### config.mk
export PLATFORM = ihp-sg13g2
export DESIGN_NAME = code_round_ctrl
export DESIGN_NICKNAME = d
export VERILOG_FILES = /design/src/rtl/code_round_ctrl.sv
export SDC_FILE = /design/constraint.sdc
export NUM_CORES = 1
export LEC_CHECK = 0
export ABC_AREA = 1
export BUFFER_PORTS_ARGS = -buffer_cell sg13g2_buf_1
export CAP_MARGIN = 10
export CORE_ASPECT_RATIO = 0.6
export CORE_MARGIN = 20
export CORE_UTILIZATION = 55
export CTS_CLUSTER_DIAMETER = 120
export DETAILED_ROUTE_END_ITERATION = 6
export PLACE_DENSITY = 0.8
export SKIP_LAST_GASP = 1
export SLEW_MARGIN = 25
export SYNTH_ARGS = -nofsm -noshare
export SYNTH_HDL_FRONTEND = slang
export SYNTH_SLANG_ARGS = --single-unit
### constraint.sdc
create_clock -name clk -period 1.3 [get_ports clk]
set_input_delay 0.195 -clock clk [delete_from_list [all_inputs] [get_ports clk]]
set_output_delay 0.195 -clock clk [all_outputs]
set_load 0.05 [all_outputs]
### src/rtl/code_round_ctrl.sv
// code_round_ctrl: round sequencer for the code-breaking game.
// Collects four keypad digits, hands the guess to the comparator, tallies
// attempts on the LED bar and declares win/loss with a speaker trigger.
module code_round_ctrl #(
  parameter int MAX_ATTEMPTS = 8,
  parameter int CMP_TIMEOUT  = 15
) (
  input  logic        clk,
  input  logic        rst_n,
  input  logic        key_valid,
  input  logic [3:0]  key_code,
  input  logic        send,
  input  logic        new_game,
  input  logic        cmp_valid,
  input  logic [2:0]  num_correct,
  output logic [15:0] guess,
  output logic [2:0]  digit_cnt,
  output logic        cmp_start,
  output logic [2:0]  last_score,
  output logic [7:0]  attempt_led,
  output logic        win,
  output logic        lose,
  output logic        snd_trig,
  output logic        entry_err
);
  typedef enum logic [2:0] {S_ENTRY, S_WAIT, S_JUDGE, S_WON, S_LOST} state_t;

  localparam logic [3:0] MAX_A    = 4'(MAX_ATTEMPTS);
  localparam logic [7:0] TMO_LAST = 8'(CMP_TIMEOUT - 1);

  state_t      state, state_nx;
  logic [3:0]  att_cnt, att_nx;
  logic [7:0]  tmo_cnt, tmo_nx;
  logic [15:0] guess_nx;
  logic [2:0]  dcnt_nx, score_nx;
  logic [7:0]  led_nx;
  logic        start_nx, win_nx, lose_nx, snd_nx, err_nx;

  // Register every output alongside the state so nothing downstream sees comb logic.
  always_ff @(posedge clk or negedge rst_n) begin
    if (!rst_n) begin
      state       <= S_ENTRY;
      att_cnt     <= '0;
      tmo_cnt     <= '0;
      guess       <= '0;
      digit_cnt   <= '0;
      cmp_start   <= 1'b0;
      last_score  <= '0;
      attempt_led <= '0;
      win         <= 1'b0;
      lose        <= 1'b0;
      snd_trig    <= 1'b0;
      entry_err   <= 1'b0;
    end else begin
      state       <= state_nx;
      att_cnt     <= att_nx;
      tmo_cnt     <= tmo_nx;
      guess       <= guess_nx;
      digit_cnt   <= dcnt_nx;
      cmp_start   <= start_nx;
      last_score  <= score_nx;
      attempt_led <= led_nx;
      win         <= win_nx;
      lose        <= lose_nx;
      snd_trig    <= snd_nx;
      entry_err   <= err_nx;
    end
  end

  // Next-state and next-output decode; strobes default low, levels hold.
  always_comb begin
    state_nx = state;
    att_nx   = att_cnt;
    tmo_nx   = tmo_cnt;
    guess_nx = guess;
    dcnt_nx  = digit_cnt;
    start_nx = 1'b0;
    score_nx = last_score;
    led_nx   = attempt_led;
    win_nx   = win;
    lose_nx  = lose;
    snd_nx   = 1'b0;
    err_nx   = 1'b0;
    if (new_game) begin
      state_nx = S_ENTRY;
      att_nx   = '0;
      tmo_nx   = '0;
      guess_nx = '0;
      dcnt_nx  = '0;
      score_nx = '0;
      led_nx   = '0;
      win_nx   = 1'b0;
      lose_nx  = 1'b0;
    end else begin
      case (state)
        S_ENTRY: begin
          // send outranks a coincident key, judged on the pre-edge count
          if (send) begin
            if (digit_cnt == 3'd4) begin
              state_nx = S_WAIT;
              start_nx = 1'b1;
              tmo_nx   = '0;
            end else begin
              err_nx = 1'b1;
            end
          end else if (key_valid) begin
            if (key_code <= 4'd9) begin
              if (digit_cnt < 3'd4) begin
                guess_nx = {guess[11:0], key_code};
                dcnt_nx  = digit_cnt + 3'd1;
              end
            end else if (key_code == 4'hE) begin
              if (digit_cnt != 3'd0) begin
                guess_nx = guess >> 4;
                dcnt_nx  = digit_cnt - 3'd1;
              end
            end else if (key_code == 4'hF) begin
              guess_nx = '0;
              dcnt_nx  = '0;
            end
          end
        end
        S_WAIT: begin
          // a result on the timeout edge still counts
          if (cmp_valid) begin
            score_nx = (num_correct > 3'd4) ? 3'd0 : num_correct;
            state_nx = S_JUDGE;
          end else if (tmo_cnt == TMO_LAST) begin
            tmo_nx   = tmo_cnt + 8'd1;
            state_nx = S_ENTRY;
            err_nx   = 1'b1;
          end else begin
            tmo_nx = tmo_cnt + 8'd1;
          end
        end
        S_JUDGE: begin
          att_nx = att_cnt + 4'd1;
          led_nx = {attempt_led[6:0], 1'b1};
          if (last_score == 3'd4) begin
            state_nx = S_WON;
            win_nx   = 1'b1;
            snd_nx   = 1'b1;
          end else if (att_cnt + 4'd1 == MAX_A) begin
            state_nx = S_LOST;
            lose_nx  = 1'b1;
            snd_nx   = 1'b1;
          end else begin
            state_nx = S_ENTRY;
            guess_nx = '0;
            dcnt_nx  = '0;
          end
        end
        default: ; // WON / LOST hold until new_game
      endcase
    end
  end
endmodule

Yosys cells after proc, flatten, opt, wreduce, memory -nomap -nowiden
Index checks and enable logic that the tools add are counted.
Widths: inputs -> output; s select.
{"block": "classes", "add_sub_neg": 4, "order_cmp": 3, "n_eq_ne": 20, "muxes": 64, "n_reduce_logical": 16}
{"op": "$mux 16", "count": 10}
{"op": "$mux 3", "count": 21}
{"op": "$mux 8", "count": 6}
{"op": "$pmux 16 s2", "count": 1}
{"op": "$ne 3x3->1 const B", "count": 7}
{"op": "$mux 1", "count": 20}
{"op": "$pmux 8 s2", "count": 1}
{"op": "$eq 4x4->1 const B", "count": 3}
{"op": "$ne 5x5->1 const B", "count": 2}
{"op": "$reduce_bool 2->1", "count": 5}
{"op": "$pmux 3 s3", "count": 1}
{"op": "$reduce_bool 3->1", "count": 3}
{"op": "$add 8x1->8 const B", "count": 1}
{"op": "$eq 8x4->1 const B", "count": 1}
{"op": "$mux 4", "count": 2}
{"op": "$ne 4x4->1 const B", "count": 2}
{"op": "$reduce_and 4->1", "count": 2}
{"op": "$reduce_and 8->1", "count": 1}
{"op": "$eq 3x3->1 const B", "count": 2}
{"op": "$pmux 3 s2", "count": 1}
{"op": "$add 4x1->4 const B", "count": 1}
{"op": "$le 4x4->1 const B", "count": 1}
{"op": "$reduce_and 2->1", "count": 2}
{"op": "$reduce_bool 4->1", "count": 1}
{"op": "other kinds (10)", "count": 10}
{"block": "word_totals", "ff_bits": 50, "out_inout_bits": 35}

Logic depth before layout (Yosys ltp)
Gate-level depths: netlist (run 1).
{"block": "depth", "ltp_word": 8, "mapped_depth": 11, "mapped_depth_nobuf": 10}

Least setup slack after synthesis (run 1)
OpenSTA, ideal clock, no wires.
{"block": "synth_timing", "path_type": "reg2reg", "from": "register digit_cnt[0]", "to": "register tmo_cnt[5]", "setup_time_ns": 0.127, "arrival_ns": 1.052, "path_slack_ns": 0.121, "path_stages_with_launch": 9, "period_less_slack_ns": 1.179, "cell_sequence": "dfrbpq_1 > nor2_1 > nand2_1 > nor2b_1 > nor2_1 > nor2_1 > buf_4 > nand3_1 > o21ai_1"}
{"block": "synth_between", "elab_chain_len": 3}
{"element": "from (decl)", "line": "17", "source": "output logic [2:0] digit_cnt,"}
{"element": "from (signal assigned)", "line": "59", "source": "digit_cnt <= dcnt_nx;"}
{"element": "$eq 3x3->1", "line": "99", "source": "if (digit_cnt == 3'd4) begin"}
{"element": "$ne 3x3->1 (no line)"}
{"element": "$reduce_and 4->1 (no line)"}
{"element": "to (signal assigned)", "line": "57", "source": "tmo_cnt <= tmo_nx;"}
{"element": "to (decl)", "line": "33", "source": "logic [7:0] tmo_cnt, tmo_nx;"}
No other way between the ends.
A chain may end at the register's enable or synchronous reset.

Final worst setup path (run 1)
{"block": "layout_timing", "from": "register state[0]", "to": "register digit_cnt[0]"}
{"block": "layout_between", "elab_chain_len": 3}
{"element": "from (decl)", "line": "31", "source": "state_t state, state_nx;"}
{"element": "from (signal assigned)", "line": "55", "source": "state <= state_nx;"}
{"element": "$eq 3x2->1 or $logic_not 3->1 (tied branches)", "line": "95", "source": "case (state)"}
{"element": "$ne 3x3->1 (no line), or another cell as far along"}
{"element": "$reduce_and 8->1 (no line) or $mux 3 (tied branches)"}
Several ways; a longest one is shown, not always the timed one.

==> qor.yml, run 1 <==
synth_area_um2: 4720
status: "complete, no violations"
gp_congestion: 0.518
tap_cells: 0
regArea_um2: 2450
cp_max_fo: 6
worstPathArrival_ns: 1.38
hpwlAfterDp_um: 7650
io_buffers: 47
clockBufferDepth: 2
power_density_nw_per_um2: 691
synth_nets: 339
maxSlewViolCount: 0
end_kind: "flop"
grt_max_degree: 9
start_util_pct: 58.3
grt_pass1_vias: 2442
vias: 2389
synth_mux_area_share_pct: 0
setup.worst_path.class: "reg -> reg"
htree_levels: 3
synth_xor_area_share_pct: 0.615
place_area_um2: 5170
drv_cap: 0
pin_count: 48
final_util_pct: 66.7
drt_first_pass_iters: 4
antenna_found_initial: 0
syn_to_final_growth_pct: 14.4
hold_violations: 0
yosysSeqAreaShare_pct: 51.9
cp.required_ns: 1.43
irDropWorstVdd_v: 0.0197
avgRoutedWirePerCell_um: 23.1
fillerInstances: 426
leakage_nw: 188
cts_root_buf: "buf_4"
fin_nets: 425
max_freq_ghz: 0.799
post-route-min-period_ns: 1.25
period_share_pct: 96.2
routed_wl_um: 9600
synth_comb_area_leader: "simple AND/OR/NAND/NOR gates"
dieWidth_um: 160
hp-class: "in -> reg"
core_um2: 8100
grt.total_usage_pct: 7.47
hold_buffers: 0
ys_ff_latch: 50
avgViaCountPerCell: 5.74
clkSlewWorstSetupHoldPaths_ns: 0.05
synth_compound_area_share_pct: 10.0
drtAntennaViolNets: 0
syn-mean-instance-area_um2: 14.5
numCtsBuffers: 9
synthCells: 326
drv_fanout: 0
cts_tree: "done"
grt_overflow: 0
drt-initial-drc-count: 132
synth-simple-area-share_pct: 28.8
fp.dieH_um: 112
n_antenna_cell: 0
maxSlewHeadroom_pct: 90.4
synth_cell_types: 23
multi_input_area_um2: 1880
worst_slew_pin_slew_ns: 0.241
clk_latency_ns: 0.24
skew_ns: 0.00887
grt_pass1_wl_um: 15000
drive_gt1_share_pct: 9.13
final_area_um2: 5400
std_cell_rows: 18
drc: 0
yosys_warnings: 1
cts.sink_count: 50
setup_viol: 0
timing.hold.ws_ns: 0.144
die_area_um2: 17800
worstSetupStartpointType: "flop"
logic make-up after synthesis:
logic type             after synthesis
buffers and inverters               54
AO/OA/AOI/OAI                       50
flip-flops                          50
XOR/XNOR                             2
AND/OR/NAND/NOR                    170
power breakdown:
| group | switching (mW) | internal [mW] |
|---|---|---|
| registers | 0.0698 | 2.25 |
| logic | 0.545 | 0.242 |
| clock network | 0.353 | 0.269 |
| total | 0.967 | 2.77 |
per-layer routing:
| layer | vias up | GRT usage, % | routed length, um | share of wire (%) |
|---|---|---|---|---|
| Metal4 | 0 | 0 | 307 | 3.2 |
| Metal2 | 1078 | 18.1 | 4790 | 50 |
| Metal3 | 52 | 12.5 | 4510 | 47 |
| Metal1 | 1259 | - | - | - |
| Metal5 | - | 0 | 0 | 0 |
registers in the layout (all words and copies together) (netlist names):
name and count:
state 3, lose 1, entry_err 1, win 1, tmo_cnt 8, digit_cnt 3
snd_trig 1, att_cnt 4, guess 16, last_score 3, cmp_start 1, attempt_led 8
cells in the mapped netlist (all sizes together):
cell | instances | area, um^2
nor2 | 29 | 229
nor4 | 2 | 21.8
dfrbpq | 50 | 2450
o21ai | 30 | 272
nor3 | 5 | 45.4
nor2b | 4 | 36.3
nand3b | 3 | 38.1
xnor2 | 2 | 29.0
nand2b | 3 | 27.2
nand2 | 94 | 689
nand4 | 1 | 10.9
inv | 46 | 263
a21oi | 12 | 109
nand3 | 29 | 263
a21o | 3 | 38.1
buf | 8 | 145
a22oi | 5 | 54.2
cell type report:
| cell class | count | share of cell area [%] |
|---|---|---|
| repair buffers | 83 | 11.8 |
| inverters | 46 | 4.90 |
| clock inverters | 6 | 0.605 |
| multi-input cells | 222 | 34.8 |
| flip-flops and latches | 50 | 45.4 |
| clock buffers | 9 | 2.42 |
worst max-delay path: stages (launching register included):
cell,delay [ns]
dfrbpq_2,0.21
nor2_2,0.09
inv_2,0.05
nor2_2,0.14
nand2_2,0.10
nand2_1,0.06
nor2_1,0.05
nand2_2,0.07
nand2_2,0.10
buf_1,0.10
buf_1,0.08
nand2_1,0.04
nand2_1,0.05
stage by stage:
stage / std cells / setup TNS (ns) / worst slack, ns / total power, mW
after CTS: 411 / 0 / 0.0355 / 3.70
after detailed placement: 396 / 0 / 0.0340 / 3.10
final: 416 / 0 / 0.0489 / 3.73
after floorplan: 326 / 0 / 0.121 / 2.90
after global routing: 416 / -0.217 / -0.0672 / 3.87
after global placement: 396 / 0 / 0.117 / 3.08
cell usage in the layout, fill, tap and decap left out:
cell,count
inv_4,1
a22oi_1,5
nand3b_1,3
nor3_1,5
dfrbpq_1,48
buf_1,74
nor2_1,21
buf_2,7
buf_4,10
nor4_1,2
inv_1,46
nand2b_1,3
o21ai_1,30
nand3_1,29
buf_8,1
nand4_1,1
xnor2_1,2
a21o_1,3
nand2_2,4
inv_2,5
nor2b_1,4
nor2_2,8
nand2_1,90
dfrbpq_2,2
a21oi_1,12
what timing repair did:
| item | 4_1_cts | 5_1_grt |
|---|---|---|
| endpoints found under the setup margin | 0 | 24 |
| hold endpoints to repair | 0 | 0 |
| resized for setup | 0 | 11 |
| setup buffers | 0 | 5 |
final timing paths:
check / start / end / slack [ns] / cells after the start
worst max register to register: state[0] / digit_cnt[0] / 0.05 / 12
max in group asynchronous: rst_n / tmo_cnt[6] / 0.65 / 3
worst min-delay path: num_correct[1] / last_score[1] / 0.14 / 3
min in group asynchronous: rst_n / guess[10] / 0.20 / 1
worst max-delay path: state[0] / digit_cnt[0] / 0.05 / 12
worst min register to register: tmo_cnt[4] / tmo_cnt[4] / 0.31 / 2
Note: power is estimated with default switching activity, not from simulation.
==> run 2: changes to the inputs <==
Settings changed: GPL_ROUTABILITY_DRIVEN from default to 1, REMOVE_ABC_BUFFERS from default to 1.
==> run 2 against run 1 <==
Compared with the run above:
- final cell count shrank 0.48%
- first-iteration DRC count shrank 27%
- critical path type unchanged
- via count shrank 1.9%
- register-to-register slack gained 0.06 ns
- hold slack lost 0.0094 ns
- wire length shrank 6.2%
- combinational power shrank 1%
- core utilization shrank 0.31 points
- sequential cell count is the same
- non-clock buffer count shrank 2
- largest cell class unchanged
==> qor.yml, run 2 (synthesized netlist as in run 1, its figures left out) <==
status: "complete, no violations"  # unchanged
fp.dieH_um: 112  # unchanged
n_antenna_cell: 0  # unchanged
drv_cap: 0  # unchanged
layout_common_cells: "91 x nand2_1, 69 x buf_1, 50 x dfrbpq_1, 46 x inv_1, 30 x o21ai_1"  # was 90 x nand2_1, 74 x buf_1, 48 x dfrbpq_1, 46 x inv_1, 30 x o21ai_1
maxSlewViolCount: 0  # unchanged
leakage_nw: 191  # was 188 nW
setup_viol: 0  # unchanged
fin_nets: 423  # was 425
maxSlewHeadroom_pct: 90.9  # was 90.4%
largest-register: "guess"  # unchanged
cts.sink_count: 50  # unchanged
antenna_found_initial: 0  # unchanged
drive_gt1_share_pct: 9.18  # was 9.13%
dieWidth_um: 160  # unchanged
grt_pass1_vias: 2401  # was 2,442
skew_ns: 0.00638  # was 0.00887 ns
r2r-start: "state[2]"  # was state[0]
clkSlewWorstSetupHoldPaths_ns: 0.05  # about the same
metal2_usage_pct: 16.6  # was 18.1%
io_buffers: 47  # unchanged
whs_endpoint: "last_score[1]"  # unchanged
use_metal3_pct: 12.7  # was 12.5%
drv_fanout: 0  # unchanged
die_area_um2: 17800  # unchanged
final_common_cell: "nand2_1"  # unchanged
drt_first_pass_iters: 4  # unchanged
power_mw: 3.72  # was 3.73 mW
avgViaCountPerCell: 5.66  # was 5.74
dp_slack_ns: 0.0228  # was 0.0340 ns
end_kind: "flop"  # unchanged
hp-class: "in -> reg"  # unchanged
hold_path_depth: 3  # unchanged
numCtsBuffers: 9  # unchanged
routed_wl_um: 9010  # was 9600 um
drtAntennaViolNets: 0  # unchanged
hold_start: "num_correct[1]"  # unchanged
worst-r2r-cell-count: 11  # was 12
place_area_um2: 5120  # was 5170 um^2
avgRoutedWirePerCell_um: 21.8  # was 23.1 um
period_share_pct: 91.3  # was 96.2%
rrSetupSlack_ns: 0.11  # was 0.05 ns
pin_count: 48  # unchanged
grt_max_degree: 9  # unchanged
worstSetupStartpointType: "flop"  # unchanged
finalSetupTns_ns: 0  # unchanged
clockBufferDepth: 2  # unchanged
core_um2: 8100  # unchanged
top_regs: "guess (16), attempt_led (8), tmo_cnt (8)"  # unchanged
grt_busiest_layer: "Metal2"  # unchanged
gp_congestion: 0.511  # was 0.518
clk_latency_ns: 0.24  # about the same
syn_to_final_growth_pct: 13.9  # was 14.4%
final_area_um2: 5380  # was 5400 um^2
vias: 2344  # was 2,389
setup_ws_ns: 0.114  # was 0.0489 ns
grt_pass1_wl_um: 14700  # was 15,000 um
worstPathArrival_ns: 1.31  # was 1.38 ns
htree_levels: 3  # unchanged
cts_tree: "done"  # unchanged
use_metal4_pct: 0  # unchanged
cp.required_ns: 1.43  # about the same
drt-initial-drc-count: 97  # was 132
grt_overflow: 0  # unchanged
setup.worst_path.class: "reg -> reg"  # unchanged
timing.hold.ws_ns: 0.135  # was 0.144 ns
hpwlAfterDp_um: 7090  # was 7650 um
regToRegEndpoint: "guess[5]"  # was digit_cnt[0]
irDropWorstVdd_v: 0.00994  # was 0.0197 V
power_density_nw_per_um2: 691  # about the same
start_util_pct: 58.3  # unchanged
largest_reg_flops: 16  # unchanged
cp_max_fo: 6  # unchanged
cts_root_buf: "buf_4"  # unchanged
max_freq_ghz: 0.843  # was 0.799 GHz
hold_violations: 0  # unchanged
tap_cells: 0  # unchanged
worst_slew_pin_slew_ns: 0.228  # was 0.241 ns
drc: 0  # unchanged
std_cell_rows: 18  # unchanged
post-route-min-period_ns: 1.19  # was 1.25 ns
grt.total_usage_pct: 7.19  # was 7.47%
rsz0062_at_grt: "yes"
run 2: cell count changes in the layout (fill, tap and decap cells not counted), sizes merged:
cell  previous run  this run
buf             92        90
run 2: worst max-delay path by stage:
stage / startpoint / to / slack, ns / depth (start not counted)
after floorplan: digit_cnt[0] / tmo_cnt[7] / 0.02 / 8
after global placement: digit_cnt[1] / tmo_cnt[7] / 0.07 / 9
after detailed placement: digit_cnt[1] / tmo_cnt[7] / 0.02 / 9
after CTS: digit_cnt[1] / tmo_cnt[7] / 0.004 / 9
after global routing: state[0] / tmo_cnt[7] / -0.006 / 10
final: state[2] / guess[5] / 0.11 / 11
run 2: routing by layer:
metal	up-vias	wire length, um
Metal5	-	12
Metal4	2	183
Metal3	46	4430
Metal2	1042	4390
Metal1	1254	-
run 2: critical path, cell delays in order, from the launching register on:
cell and delay (ns):
dfrbpq_1 0.23, nor2_2 0.07, inv_2 0.05, nor2_2 0.06, nor2_2 0.07, inv_2 0.08, nor2_2 0.14, buf_1 0.12
nand2_1 0.08, o21ai_1 0.05, nand2_1 0.08, nand2_1 0.04
run 2: final cells by class:
cell class,count,area [um^2]
Clock buffer,9,131
Timing Repair Buffer,81,621
Inverter,46,265
Fill cell,428,2720
Clock inverter,6,32.7
Sequential cell,50,2450
Multi-Input combinational cell,222,1880
run 2: per-stage QoR:
stage,utilization (%),std cells
floorplan,-,318
global placement,63.2,391
detailed placement,63.2,391
CTS,65.3,406
global route,66.4,414
finish,66.4,414
run 2: what timing repair did:
| action | in CTS | in global routing |
|---|---|---|
| hold buffers | 0 | 0 |
| setup endpoints to repair | 0 | 28 |
| gates resized for setup | 0 | 10 |
| setup buffers | 0 | 8 |
run 2: power breakdown:
group	internal (mW)	switching, mW	total (mW)
Sequential	2.25	0.0703	2.32
Combinational	0.241	0.538	0.779
Clock	0.269	0.346	0.615
==> run 3: changes to the inputs <==
Clock period 1.3 ns to 1.35 ns, I/O delays scaled along.
==> run 3 against run 2 <==
Compared with the run above:
- non-clock buffer count down 6
- wire length down 1.1%
- final cell count down 1.4%
- critical endpoint is now guess[0]
==> qor.yml, run 3 (synthesized netlist as in run 1, its figures left out) <==
skew_ns: 0.00450  # was 0.00638 ns
grt_pass1_wl_um: 14700  # about the same
dp_slack_ns: 0.0567  # was 0.0228 ns
cts.sink_count: 50  # unchanged
core_um2: 8100  # unchanged
critPathTopFamily: "simple AND/OR/NAND/NOR gates"  # unchanged
layout_common_cells: "92 x nand2_1, 70 x buf_1, 50 x dfrbpq_1, 47 x inv_1, 30 x o21ai_1"  # was 91 x nand2_1, 69 x buf_1, 50 x dfrbpq_1, 46 x inv_1, 30 x o21ai_1
std_cell_rows: 18  # unchanged
setup.worst_path.class: "reg -> reg"  # unchanged
p_int_mw: 2.64  # was 2.76 mW
cp_common_cell: "nor2_2"  # unchanged
p_sw_mw: 0.897  # was 0.954 mW
cp_num_buf_inv: 3  # unchanged
vias: 2324  # was 2,344
final_common_cell: "nand2_1"  # unchanged
irDropWorstVdd_v: 0.00973  # was 0.00994 V
antenna_found_initial: 0  # unchanged
pwr-share-seq_pct: 63.2  # was 62.5%
largest_reg_flops: 16  # unchanged
critPathSlowestCell: "dfrbpq_1"  # unchanged
avgViaCountPerCell: 5.70  # was 5.66
hpwlAfterDp_um: 7230  # was 7090 um
drc: 0  # unchanged
top_regs: "guess (16), attempt_led (8), tmo_cnt (8)"  # unchanged
routed_wl_um: 8910  # was 9010 um
drt-initial-drc-count: 129  # was 97
cts_tree: "done"  # unchanged
routed-wl-metal4_um: 226  # was 183 um
clkSlewWorstSetupHoldPaths_ns: 0.05  # about the same
cp_max_fo: 7  # was 6
drv_fanout: 0  # unchanged
pwr-share-clk_pct: 16.4  # was 16.6%
die_area_um2: 17800  # unchanged
rsz0062_at_grt: "yes"  # unchanged
hp-class: "in -> reg"  # unchanged
io_buffers: 47  # unchanged
syn_to_final_growth_pct: 12.9  # was 13.9%
power_frac_comb_pct: 20.4  # was 21.0%
drive_gt1_share_pct: 6.86  # was 9.18%
grt_max_degree: 9  # unchanged
final_util_pct: 65.8  # was 66.4%
power_density_nw_per_um2: 665  # was 691 nW/um^2
setup_ws_ns: 0.128  # was 0.114 ns
period_share_pct: 90.5  # was 91.3%
gp_congestion: 0.511  # about the same
pin_count: 48  # unchanged
wl_metal3_um: 4430  # about the same
fp.dieH_um: 112  # unchanged
maxSlewViolCount: 0  # unchanged
start_util_pct: 58.3  # unchanged
status: "complete, no violations"  # unchanged
max_freq_ghz: 0.818  # was 0.843 GHz
largest-register: "guess"  # unchanged
tap_cells: 0  # unchanged
cp.required_ns: 1.47  # was 1.43 ns
grt_pass1_vias: 2417  # was 2,401
numCtsBuffers: 9  # unchanged
clockBufferDepth: 2  # unchanged
n_antenna_cell: 0  # unchanged
end_kind: "flop"  # unchanged
cts_root_buf: "buf_4"  # unchanged
slowest_delay_ns: 0.23  # about the same
drv_cap: 0  # unchanged
hold_violations: 0  # unchanged
grt_overflow: 0  # unchanged
avgRoutedWirePerCell_um: 21.8  # about the same
htree_levels: 3  # unchanged
worstSetupStartpointType: "flop"  # unchanged
hold_buffers: 0  # unchanged
metal2_length_um: 4260  # was 4390 um
drtAntennaViolNets: 0  # unchanged
leakage_nw: 191  # about the same
drt_first_pass_iters: 4  # unchanged
fin_nets: 417  # was 423
path_cells: "nor2_2 -> inv_2 -> nor2_2 -> nor2_2 -> inv_1 -> nor2_2 -> buf_1 -> nand2_1 -> o21ai_1 -> nand2_1 -> nand2_1"  # was nor2_2 -> inv_2 -> nor2_2 -> nor2_2 -> inv_2 -> nor2_2 -> buf_1 -> nand2_1 -> o21ai_1 -> nand2_1 -> nand2_1
dieWidth_um: 160  # unchanged
clk_latency_ns: 0.24  # about the same
maxSlewHeadroom_pct: 90.3  # was 90.9%
grt.total_usage_pct: 7.16  # was 7.19%
worst_slew_pin_slew_ns: 0.244  # was 0.228 ns
switching_share_pct: 25.3  # was 25.7%
worstPathArrival_ns: 1.35  # was 1.31 ns
post-route-min-period_ns: 1.22  # was 1.19 ns
setup_viol: 0  # unchanged
==> run 3: changes by cell type in the layout (fill, tap and decap cells not counted), sizes merged <==
cell,previous run,this run
buf,90,84
==> run 3: path summary, 6_finish.rpt <==
| check | start | endpoint | slack, ns | depth (start not counted) |
|---|---|---|---|---|
| hold reg to reg | lose | lose | 0.30 | 2 |
| max in group asynchronous | rst_n | last_score[0] | 0.71 | 3 |
| hold / removal | num_correct[1] | last_score[1] | 0.14 | 3 |
| min in group asynchronous | rst_n | attempt_led[3] | 0.25 | 1 |
| setup reg to reg | state[2] | guess[0] | 0.13 | 11 |
| setup / recovery | state[2] | guess[0] | 0.13 | 11 |
==> run 3: power by group through the flow <==
stage	Sequential, mW	Combinational (mW)	Clock (mW)
CTS	2.24	0.716	0.598
global placement	2.26	0.703	0
global route	2.25	0.804	0.651
floorplan	2.37	0.357	0
detailed placement	2.27	0.711	0
finish	2.24	0.723	0.580
==> run 3: metrics by stage <==
| step | setup TNS (ns) | hold WS, ns | power [mW] | instances | instance area (um^2) |
|---|---|---|---|---|---|
| after global routing | -0.00844 | 0.137 | 3.70 | 408 | 5330 |
| final | 0 | 0.141 | 3.54 | 408 | 5330 |
| after global placement | 0 | 0.286 | 2.96 | 391 | 5140 |
| after floorplan | 0 | 0.255 | 2.72 | 318 | 4580 |
| after CTS | 0 | 0.129 | 3.55 | 406 | 5300 |
| after detailed placement | 0 | 0.292 | 2.98 | 391 | 5140 |
==> run 3: repair_timing <==
item / in CTS / in global routing
setup buffers: 0 / 2
endpoints found under the hold margin: 0 / 0
setup endpoints to repair: 0 / 11
resized for setup: 0 / 4
==> run 3: final cells by class <==
| class | instances | area (um^2) |
|---|---|---|
| flip-flops and latches | 50 | 2450 |
| multi-input cells | 222 | 1870 |
| fillers | 440 | 2770 |
| inverters | 46 | 263 |
| repair buffers | 75 | 582 |
| clock buffers | 9 | 131 |
| clock inverters | 6 | 32.7 |
==> run 3: routing by layer <==
metal   up-vias  global-route usage [%]  share of wire (%)
Metal5        -                       0                  0
Metal4        0                  0.0263                2.5
Metal3       47                    12.4                 50
Metal2     1037                    16.7                 48
Metal1     1240                       -                  -
==> run 3: worst register-to-register path: stages, from the launching register on <==
cell and delay, ns:
dfrbpq_1 0.23, nor2_2 0.06, inv_2 0.05, nor2_2 0.06, nor2_2 0.06, inv_1 0.12
nor2_2 0.17, buf_1 0.14, nand2_1 0.07, o21ai_1 0.05, nand2_1 0.07, nand2_1 0.03
